`src/rtl/inv_mixcolumns_seq.sv`:
```
// -----------------------------------------------------------------------------
// inv_mixcolumns_seq
//
// Column-serial AES InvMixColumns engine for the decryption datapath. One
// 128-bit state is accepted over a valid/ready handshake. COLS_PER_CYCLE
// columns are then transformed in place each clock, and the result is
// presented under valid/ready. In bypass mode the state is passed through
// unchanged, for the last decryption round where InvMixColumns is skipped.
//
// Byte layout: byte k = state[8k+7:8k]; column c = bytes 4c..4c+3;
//              row r of column c = byte 4c+r.
//
// Ports
//   clk        rising-edge clock
//   rst_n      asynchronous active-low reset
//   in_valid   istate / in_bypass are valid
//   in_ready   engine can accept a state (high only in IDLE)
//   istate     input state (128 bits)
//   in_bypass  pass the state unchanged; sampled together with istate
//   out_valid  ostate is valid (high only in DONE)
//   out_ready  consumer accepts ostate
//   ostate     result (128 bits, registered)
//   busy       high while columns are being transformed
// -----------------------------------------------------------------------------
module inv_mixcolumns_seq #(
  parameter int COLS_PER_CYCLE = 1
) (
  input  logic         clk,
  input  logic         rst_n,
  input  logic         in_valid,
  output logic         in_ready,
  input  logic [127:0] istate,
  input  logic         in_bypass,
  output logic         out_valid,
  input  logic         out_ready,
  output logic [127:0] ostate,
  output logic         busy
);

  // Only divisors of the column count keep the column counter aligned.
  if (!(COLS_PER_CYCLE == 1 || COLS_PER_CYCLE == 2 || COLS_PER_CYCLE == 4)) begin : g_bad_cols
    $error("inv_mixcolumns_seq: COLS_PER_CYCLE must be 1, 2 or 4");
  end

  localparam logic [1:0] S_IDLE = 2'd0;
  localparam logic [1:0] S_BUSY = 2'd1;
  localparam logic [1:0] S_DONE = 2'd2;

  // First column of the final BUSY cycle. With four columns per cycle the
  // step wraps to 0 in two bits, which is harmless: the counter is only ever
  // 0 in that configuration.
  localparam logic [1:0] LAST_COL = 2'(4 - COLS_PER_CYCLE);
  localparam logic [1:0] COL_STEP = 2'(COLS_PER_CYCLE);

  logic [1:0]   r_state;
  logic [127:0] r_data;
  logic [1:0]   r_col;
  logic         r_bypass;

  logic [1:0]   w_col_idx [COLS_PER_CYCLE];
  logic [31:0]  w_col_in  [COLS_PER_CYCLE];
  logic [31:0]  w_col_out [COLS_PER_CYCLE];
  logic [127:0] w_data_upd;

  // Multiply by x in GF(2^8) modulo x^8+x^4+x^3+x+1.
  function automatic logic [7:0] xtime(input logic [7:0] b);
    return {b[6:0], 1'b0} ^ (b[7] ? 8'h1b : 8'h00);
  endfunction

  // InvMixColumns of one column. The 09/0b/0d/0e multiples are built from
  // the x2/x4/x8 chain:
  //   09 = 8+1, 0b = 8+2+1, 0d = 8+4+1, 0e = 8+4+2
  function automatic logic [31:0] inv_col(input logic [31:0] col);
    logic [7:0] a   [4];
    logic [7:0] m9  [4];
    logic [7:0] mb  [4];
    logic [7:0] md  [4];
    logic [7:0] me  [4];
    logic [7:0] x2;
    logic [7:0] x4;
    logic [7:0] x8;
    logic [31:0] res;
    for (int r = 0; r < 4; r++) begin
      a[r]  = col[8*r +: 8];
      x2    = xtime(a[r]);
      x4    = xtime(x2);
      x8    = xtime(x4);
      m9[r] = x8 ^ a[r];
      mb[r] = x8 ^ x2 ^ a[r];
      md[r] = x8 ^ x4 ^ a[r];
      me[r] = x8 ^ x4 ^ x2;
    end
    for (int r = 0; r < 4; r++) begin
      res[8*r +: 8] = me[r] ^ mb[(r + 1) % 4] ^ md[(r + 2) % 4] ^ m9[(r + 3) % 4];
    end
    return res;
  endfunction

  // One InvMixColumns unit per column handled in a cycle; each unit is
  // steered to its column by the running counter.
  for (genvar gi = 0; gi < COLS_PER_CYCLE; gi++) begin : g_col
    assign w_col_idx[gi] = r_col + 2'(gi);
    assign w_col_in[gi]  = r_data[{w_col_idx[gi], 5'd0} +: 32];
    assign w_col_out[gi] = inv_col(w_col_in[gi]);
  end

  always_comb begin
    w_data_upd = r_data;
    for (int k = 0; k < COLS_PER_CYCLE; k++) begin
      w_data_upd[{w_col_idx[k], 5'd0} +: 32] = w_col_out[k];
    end
  end

  always_ff @(posedge clk or negedge rst_n) begin
    if (!rst_n) begin
      r_state  <= S_IDLE;
      r_data   <= '0;
      r_col    <= '0;
      r_bypass <= 1'b0;
    end else begin
      case (r_state)
        S_IDLE: begin
          if (in_valid) begin
            r_data   <= istate;
            r_bypass <= in_bypass;
            r_col    <= '0;
            r_state  <= in_bypass ? S_DONE : S_BUSY;
          end
        end
        S_BUSY: begin
          // A bypassed state never reaches BUSY; the guard keeps the data
          // untouched should the FSM ever be driven here with the flag set.
          if (!r_bypass) begin
            r_data <= w_data_upd;
          end
          if (r_col == LAST_COL) begin
            r_col   <= '0;
            r_state <= S_DONE;
          end else begin
            r_col <= r_col + COL_STEP;
          end
        end
        S_DONE: begin
          if (out_ready) begin
            r_state <= S_IDLE;
          end
        end
        default: r_state <= S_IDLE;
      endcase
    end
  end

  // All outputs are decoded from registers only.
  assign in_ready  = (r_state == S_IDLE);
  assign out_valid = (r_state == S_DONE);
  assign busy      = (r_state == S_BUSY);
  assign ostate    = r_data;

endmodule

```
`config.mk`:
```
export PLATFORM = ihp-sg13g2
export DESIGN_NAME = inv_mixcolumns_seq
export DESIGN_NICKNAME = d
export VERILOG_FILES = /design/src/rtl/inv_mixcolumns_seq.sv
export SDC_FILE = /design/constraint.sdc
export NUM_CORES = 1
export LEC_CHECK = 0
export ABC_AREA = 1
export BUFFER_PORTS_ARGS = -buffer_cell sg13g2_buf_1
export CORE_MARGIN = 22
export CORE_UTILIZATION = 42
export CTS_BUF_LIST = sg13g2_buf_4
export DETAILED_ROUTE_END_ITERATION = 10
export HOLD_SLACK_MARGIN = 0.06
export MAX_ROUTING_LAYER = Metal4
export PLACE_DENSITY = 0.67
export SYNTH_ARGS = -nofsm -noshare
export SYNTH_HDL_FRONTEND = slang
export SYNTH_SLANG_ARGS = --single-unit
```
`constraint.sdc`:
```
create_clock -name clk -period 1.9 [get_ports clk]
set_clock_uncertainty 0.15 [all_clocks]
set_input_delay 0.19 -clock clk [delete_from_list [all_inputs] [get_ports clk]]
set_output_delay 0.19 -clock clk [all_outputs]
set_load 0.01 [all_outputs]
```
==> results of run 1 <==
## cells by family (layout without fill, tap and decap cells)
logic type                after synthesis  in the layout
buffers and inverters                 216           1216
xor gates and xnor gates              213            213
AOI/OAI and AO/OA                     296            296
and+or+nand+nor                       561            561
DFF                                   133            133
## cell type report
type                            count  area, sq um  share of cell area (%)
Clock inverter                      6         32.7                   0.112
Inverter                          134          766                    2.63
Sequential cell                   133         6520                    22.4
Timing Repair Buffer             1027        10100                    34.8
Multi-Input combinational cell   1070        11000                    37.7
Clock buffer                       49          711                    2.44
## final timing paths
| kind | startpoint | end | slack, ns | cells after the start |
|---|---|---|---|---|
| worst min register to register | ostate[122] | ostate[122] | 0.17 | 2 |
| max in group asynchronous | rst_n | ostate[18] | 1.05 | 4 |
| worst min-delay path | rst_n | ostate[107] | 0.13 | 2 |
| worst max register to register | r_col[1] | ostate[13] | -0.50 | 17 |
| worst max-delay path | r_col[1] | ostate[13] | -0.50 | 17 |
| min in group clk | ostate[122] | ostate[122] | 0.17 | 2 |
## layer usage
| layer | wire length (um) | vias up | track usage, % |
|---|---|---|---|
| Metal1 | - | 6749 | - |
| Metal2 | 33400 | 6819 | 34.5 |
| Metal3 | 32700 | 1080 | 23.2 |
| Metal4 | 8150 | 0 | 2.42 |
| Metal5 | 0 | - | - |
## worst reg2reg max path: stages (launching register included)
cell and delay (ns):
dfrbpq_2 0.23, nor2_2 0.13, buf_8 0.11, buf_8 0.08
nand2_1 0.10, o21ai_1 0.13, nor2_2 0.09, buf_2 0.09
buf_8 0.08, xnor2_1 0.13, buf_2 0.14, xnor2_1 0.17
xor2_1 0.20, nand3_1 0.12, nand2_2 0.11, buf_1 0.10
nand2_2 0.04, a22oi_1 0.09
## flip-flops by register name, indices dropped and copies added, names as in the netlist
name,flops
ostate,128
r_bypass,1
r_state,2
r_col,2
## per-stage QoR
| stage | worst slack, ns | hold WS (ns) | instance area [sq um] | setup TNS, ns |
|---|---|---|---|---|
| after floorplan | -0.131 | 0.120 | 18600 | -2.82 |
| after global placement | -0.590 | 0.131 | 24000 | -47.09 |
| after detailed placement | -0.647 | 0.148 | 24000 | -53.73 |
| after CTS | -0.353 | 0.107 | 28600 | -30.61 |
| after global routing | -0.612 | 0.0908 | 29100 | -63.46 |
| final | -0.501 | 0.126 | 29100 | -48.54 |
## cell usage in the layout, fill, tap and decap left out, types with 14 or more instances in the layout
cell type and n:
a21oi_1 123, a22oi_1 105, buf_1 716, buf_2 95, buf_4 60, buf_8 70
dfrbpq_1 131, dlygate4sd3_1 133, inv_1 128, nand2_1 196, nand2_2 124, nand2b_1 14
nand3_1 108, nor2_1 59, nor2_2 38, o21ai_1 57, xnor2_1 186, xor2_1 27
## cell usage after synthesis, drive strengths merged
cell / number
nand2: 320
xnor2: 186
inv: 134
a21oi: 133
dfrbpq: 133
nand3: 108
a22oi: 105
nor2: 97
buf: 82
o21ai: 57
xor2: 27
nand2b: 16
nor2b: 8
and2: 5
nand4: 4
nor3: 3
a221oi: 1
## repair_timing
item,4_1_cts,5_1_grt
setup buffers,80,37
endpoints found under the setup margin,128,128
resized for setup,193,69
hold endpoints to repair,133,0
pin swaps,83,71
gates cloned,0,0
hold buffers,133,0
==> flow_summary_export.csv, run 1 <==
group,metric,value,unit
critical_path,cp_slowest_stage_delay,0.23,ns
placement,port_buffers,263,
logic_synthesis,synth_comb_area_leader,"simple AND/OR/NAND/NOR gates",
sta,drv_fanout,1,
sta,max_slew_margin,88.1,%
sta,setup_viol_count_final,128,
global_routing,grt_use_total,20.3,%
sta,layout_setup_ws,-0.501,ns
logic_synthesis,synth_area_leaders,"dfrbpq_1 35%, xnor2_1 15%, nand2_1 12%",
cts,htreeDepth,5,
final_layout,final_cells,2419,
floorplanning,row_count,55,
critical_path,worstPathArrival,2.51,ns
floorplanning,tap_cells,0,
placement,hpwl,56700,um
floorplanning,io_pins,264,
run_status,violations,"fanout limit, setup timing",
critical_path,cp_max_fo,6,
global_routing,first_global_vias,14000,
critical_path,crit_top_cell,"buf_8",
logic_synthesis,synth.top_cell.area_share,35.1,%
global_routing,grt_max_degree,17,
logic_synthesis,synth-seq-area-share,35.1,%
logic_synthesis,syn_area,0.0186,sq mm
sta,drv_slew,0,
floorplanning,core,0.0437,sq mm
cts,clockRootBuffer,"buf_4",
routing,drc,0,
critical_path,path_buf_inv,6,
job,maxCapViolations,0,
routing,antenna_left,0,
sta,rsz0062_at_grt,"yes",
cts,cts.sinks,133,
critical_path,path_class,"register to register",
cts,cts_buffer_depth,3,
routing,drt_iter0_markers,1514,
sta,tightest_slew,0.298,ns
floorplanning,die_w,254,um
critical_path,start_kind,"register",
critical_path,slowest_stage,"dfrbpq_2",
final_layout,drive_above_1_share,17.4,%
routing,wl,74300,um
sta,finalHoldViolations,0,
cts,cts_tree,"built",
routing,dr_total_vias,14600,
cts,numCtsBuffers,49,
placement,placed_cells,2129,
sta,finalCritPeriodShare,126,%
floorplanning,die_h,254,um
final_layout,nNetsFinal,2548,
critical_path,cp_top_family,"buffers and inverters",
routing,drt-pass1-iter-count,5,
logic_synthesis,synth_nets,1552,
critical_path,endpoint_kind,"register",
logic_synthesis,yosysTopAreaCell,"dfrbpq_1",
routing,viasPerCell,6.06,
final_layout,syn_to_final_growth,56.8,%
routing,avgRoutedWirePerCell,30.7,um
final_layout,n_fill_cell,2098,
logic_synthesis,syn_inst,1419,
logic_synthesis,synth-simple-area-share,24.0,%
floorplanning,start_util,42.5,%
floorplanning,die_area,0.0647,sq mm
critical_path,worstPathCellList,"nor2_2 > buf_8 > buf_8 > nand2_1 > o21ai_1 > nor2_2 > buf_2 > buf_8 > xnor2_1 > buf_2 > xnor2_1 > xor2_1 > nand3_1 > nand2_2 > buf_1 > nand2_2 > a22oi_1",
logic_synthesis,synth.area.mux_share,0,%
logic_synthesis,synthDistinctLibCells,28,
logic_synthesis,ys_seq_elements,133,
logic_synthesis,synth-compound-area-share,15.6,%
cts,clock_latency,0.40,ns
sta,max_freq,416,MHz
final_layout,fin_util,66.7,%
global_routing,grt-ovfl-total,0,
run_status,status,"complete, but fails checks",
worst_hold_path,hp-class,"input pin to asynchronous set/reset pin",
placement,place_congestion,0.738,
cts,clkTransAtPathRegs,0.04,ns
global_routing,antenna_found_initial,0,
final_layout,n_antenna_cell,0,
logic_synthesis,syn_avg_cell_area,13.1,sq um
critical_path,cp.required,2.01,ns
global_routing,grt_pass1_wl,106000,um
logic_synthesis,synth_xor_xnor_area_share,16.6,%
sta,post-route-min-period,2.40,ns
logic_synthesis,yosys_warnings,1,
Power of run 1 is left out: the tool's default activity adds up to more than one toggle a clock period on the data nets, which glitch-free logic cannot reach.
==> inputs of run 2 (changes only) <==
==> constraint.sdc (replaced) <==
create_clock -name clk -period 1.9 [get_ports clk]
set_clock_uncertainty 0.15 [all_clocks]
set_input_delay 0.285 -clock clk [delete_from_list [all_inputs] [get_ports clk]]
set_output_delay 0.285 -clock clk [all_outputs]
set_load 0.01 [all_outputs]
==> flow_summary_export.csv, run 2 (synthesis gave the netlist of run 1 again) <==
group,metric,value,unit
run_status,status,"complete, but fails checks",
run_status,violations,"fanout limit, setup timing",
floorplanning,die_h,254,um
sta,rsz0062_at_grt,"yes",
global_routing,grt_use_total,20.6,%
cts,clock_latency,0.41,ns
final_layout,fin_util,67.7,%
critical_path,worstPathCellList,"nor2_2 > buf_8 > buf_16 > nand2_2 > o21ai_1 > nor2_2 > buf_2 > xnor2_1 > xnor2_1 > buf_2 > buf_8 > xnor2_1 > nand3_1 > nand2_1 > xnor2_1 > buf_4 > nand3_1 > a21oi_1",
floorplanning,row_count,55,
cts,clkTransAtPathRegs,0.04,ns
sta,tightest_slew,0.373,ns
critical_path,r2r-end,"ostate[101]",
routing,viasPerCell,6.20,
cts,cts_tree,"built",
routing,wl,77800,um
placement,place_congestion,0.745,
critical_path,cp-startpoint,"r_col[0]",
floorplanning,start_util,42.5,%
floorplanning,die_w,254,um
global_routing,gr-usage-metal4,2.39,%
critical_path,cp_max_fo,8,
final_layout,layout_common_cells,"717 x buf_1, 186 x xnor2_1, 163 x nand2_1",
global_routing,grt_max_degree,17,
cts,cts.sinks,133,
final_layout,n_antenna_cell,0,
critical_path,endpoint_kind,"register",
final_layout,layout_commonest_cell,"buf_1",
routing,drt_iter0_markers,1716,
cts,numCtsBuffers,49,
critical_path,cp_slowest_stage_delay,0.24,ns
floorplanning,io_pins,264,
cts,clockRootBuffer,"buf_4",
sta,finalHoldViolations,0,
final_layout,nNetsFinal,2573,
global_routing,antenna_found_initial,0,
cts,cts_buffer_depth,3,
sta,drv_fanout,1,
sta,max_slew_margin,85.1,%
global_routing,first_global_vias,14200,
sta,drv_slew,0,
routing,avgRoutedWirePerCell,31.8,um
worst_hold_path,hp-class,"input pin to asynchronous set/reset pin",
job,maxCapViolations,0,
critical_path,cp_top_family,"buffers and inverters",
floorplanning,core,0.0437,sq mm
sta,post-route-min-period,2.45,ns
global_routing,grt_pass1_wl,108000,um
global_routing,busiest_layer,"Metal2",
routing,drc,0,
sta,finalCritPeriodShare,129,%
critical_path,cp.required,2.02,ns
critical_path,slowest_stage,"dfrbpq_2",
placement,port_buffers,263,
critical_path,path_class,"register to register",
final_layout,drive_above_1_share,19.8,%
floorplanning,die_area,0.0647,sq mm
floorplanning,tap_cells,0,
critical_path,worstPathArrival,2.58,ns
routing,antenna_left,0,
global_routing,use_metal3,23.1,%
sta,max_freq,407,MHz
sta,layout_setup_ws,-0.555,ns
critical_path,crit_top_cell,"xnor2_1",
placement,hpwl,56700,um
critical_path,r2r-start,"r_col[0]",
final_layout,largest_register_ffs,128,
global_routing,grtUsagemetal2,35.6,%
critical_path,path_buf_inv,6,
routing,dr_total_vias,15200,
sta,setup_tns,-50.59,ns
sta,setup_viol_count_final,128,
critical_path,ff2ff_path_depth,18,
final_layout,syn_to_final_growth,59.1,%
global_routing,grt-ovfl-total,0,
routing,drt-pass1-iter-count,5,
critical_path,rrSetupSlack,-0.55,ns
cts,htreeDepth,5,
critical_path,start_kind,"register",
## run 2: cell types whose count changed in the layout (fill, tap and decap cells not counted), moves of 3 or more
cell and delta:
a21oi_1 -3, buf_2 +19, nand2_1 -33, a21oi_2 +3, buf_4 +3, nand2_2 +33
## run 2: metrics by stage
stage	hold WS, ns	instance area [sq um]	cells	worst slack, ns
4_1_cts	0.121	28600	2402	-0.355
2_1_floorplan	0.120	18600	1419	-0.131
5_1_grt	0.0963	29600	2444	-0.643
3_5_place_dp	0.135	24100	2131	-0.572
3_3_place_gp	0.133	24100	2131	-0.471
6_report	0.136	29600	2444	-0.555
## run 2: area by class of cell
type	instances	area, sq um
clock inverters	6	32.7
multi-input cells	1070	11100
inverters	134	773
flip-flops and latches	133	6520
fillers	2023	14100
clock buffers	49	711
repair buffers	1052	10400
## run 2: worst max-delay path by stage
| stage | slack (ns) | depth (start not counted) | end |
|---|---|---|---|
| CTS | -0.35 | 18 | ostate[45] |
| finish | -0.55 | 18 | ostate[101] |
| global route | -0.64 | 17 | ostate[45] |
| global placement | -0.47 | 17 | ostate[76] |
| detailed placement | -0.57 | 19 | ostate[76] |
| floorplan | -0.13 | 17 | ostate[33] |
## run 2: per-layer routing
layer,vias to the layer above,routed length (um)
Metal5,-,0
Metal4,0,9730
Metal3,1344,33300
Metal2,7007,34800
Metal1,6808,-
## run 2: what timing repair did
item | CTS | global route
pin swaps | 126 | 164
hold buffers | 133 | 0
endpoints found under the hold margin | 131 | 0
endpoints found under the setup margin | 128 | 128
resized for setup | 207 | 131
setup buffers | 97 | 74
Power of run 2 is left out for the same reason.
==> inputs of run 3 (changes only) <==
Settings changed: CTS_BUF_LIST sg13g2_buf_4 to sg13g2_buf_16.
==> flow_summary_export.csv, run 3 (synthesis gave the netlist of run 1 again) <==
group,metric,value,unit
critical_path,cp_max_fo,8,
final_layout,n_antenna_cell,0,
floorplanning,die_h,254,um
final_layout,layout_commonest_cell,"buf_1",
cts,htreeDepth,5,
sta,finalHoldViolations,0,
run_status,status,"complete, but fails checks",
run_status,violations,"fanout limit, setup timing",
routing,wirelength_metal2,34800,um
cts,cts_tree,"built",
placement,port_buffers,263,
final_layout,syn_to_final_growth,61.5,%
critical_path,path_class,"register to register",
sta,max_slew_margin,85.9,%
final_layout,layout_common_cells,"727 x buf_1, 186 x xnor2_1, 185 x nand2_1",
job,maxCapViolations,0,
global_routing,first_global_vias,14100,
cts,clockRootBuffer,"buf_16",
routing,wl,80100,um
routing,viasPerCell,6.46,
placement,placed_cells,2131,
global_routing,antenna_found_initial,0,
floorplanning,start_util,42.5,%
floorplanning,tap_cells,0,
floorplanning,die_w,254,um
cts,cts_buffer_depth,3,
sta,drv_fanout,1,
routing,drt_iter0_markers,1853,
routing,antenna_left,0,
placement,hpwl,56700,um
routing,drc,0,
worst_hold_path,hp-class,"input pin to register",
cts,cts.sinks,133,
critical_path,endpoint_kind,"register",
final_layout,drive_above_1_share,18.3,%
routing,dr_total_vias,15400,
global_routing,grt_use_total,20.8,%
global_routing,grt_max_degree,17,
sta,finalCritPeriodShare,137,%
cts,clkTransAtPathRegs,0.02,ns
sta,post-route-min-period,2.60,ns
global_routing,grt_pass1_wl,109000,um
floorplanning,row_count,55,
placement,place_congestion,0.745,
cts,clock_latency,0.30,ns
critical_path,start_kind,"register",
floorplanning,io_pins,264,
sta,layout_setup_ws,-0.703,ns
sta,rsz0062_at_grt,"yes",
floorplanning,die_area,0.0647,sq mm
critical_path,worstPathArrival,2.62,ns
routing,drt-pass1-iter-count,5,
sta,setup_viol_count_final,128,
floorplanning,core,0.0437,sq mm
sta,tightest_slew,0.354,ns
cts,numCtsBuffers,49,
routing,dr_wl_metal3,34100,um
critical_path,cp.required,1.91,ns
final_layout,nNetsFinal,2511,
sta,max_freq,384,MHz
routing,avgRoutedWirePerCell,33.6,um
routing,dr_wl_metal4,11100,um
global_routing,grt-ovfl-total,0,
final_layout,largest_register_ffs,128,
sta,drv_slew,0,
final_layout,final_cells,2382,
-- run 3: critical path: stages (launching register included) --
cell	delay (ns)
dfrbpq_2	0.24
buf_1	0.11
nand2_2	0.06
buf_8	0.10
buf_8	0.08
buf_8	0.07
nor2_2	0.05
nor2_2	0.04
nand2_2	0.07
xnor2_1	0.13
buf_1	0.12
buf_1	0.08
nand3_1	0.17
buf_1	0.14
buf_1	0.08
nand3_1	0.08
buf_1	0.10
nand3_1	0.07
nand2_1	0.06
nand2_1	0.08
nand2_2	0.11
nand3_1	0.17
a21oi_1	0.12
-- run 3: metrics by stage --
| stage | setup WS [ns] | instance area [sq um] | TNS, ns | util, % | hold slack [ns] |
|---|---|---|---|---|---|
| floorplan | -0.131 | 18600 | -2.82 | - | 0.120 |
| global placement | -0.471 | 24100 | -45.84 | 55.1 | 0.133 |
| detailed placement | -0.572 | 24100 | -54.87 | 55.1 | 0.135 |
| CTS | -0.345 | 29300 | -29.69 | 67.0 | 0.0604 |
| global route | -0.776 | 30000 | -66.78 | 68.7 | 0.0382 |
| finish | -0.703 | 30000 | -54.65 | 68.7 | 0.0798 |
-- run 3: worst paths after layout --
check,start,endpoint,slack [ns],cells after the start
max,r_col[0],ostate[52],-0.70,22
min,istate[21],ostate[21],0.08,3
max reg2reg,r_col[0],ostate[52],-0.70,22
min reg2reg,r_bypass,r_bypass,0.14,2
max in group asynchronous,rst_n,ostate[118],0.84,3
min in group asynchronous,rst_n,ostate[126],0.24,1
-- run 3: cell type report --
cell class | instances | area [sq um]
multi-input combinational | 1070 | 11000
clock buffer | 49 | 2220
inverter | 134 | 777
timing repair buffer | 990 | 9440
clock inverter | 6 | 32.7
sequential | 133 | 6520
fill | 1919 | 13700
-- run 3: repair_timing --
action / 4_1_cts / 5_1_grt
gates resized for setup: 227 / 68
hold endpoints to repair: 74 / 9
pin swaps: 148 / 113
setup endpoints to repair: 128 / 128
hold buffers: 74 / 9
setup buffers: 102 / 43
-- run 3: routing by layer --
metal   vias to the layer above  GRT usage (%)  part of all wire [%]
Metal4                        0           1.50                    14
Metal1                     6675              -                     -
Metal5                        -              -                     0
Metal2                     7128           37.1                    43
Metal3                     1591           23.2                    43
Power of run 3 is left out for the same reason.
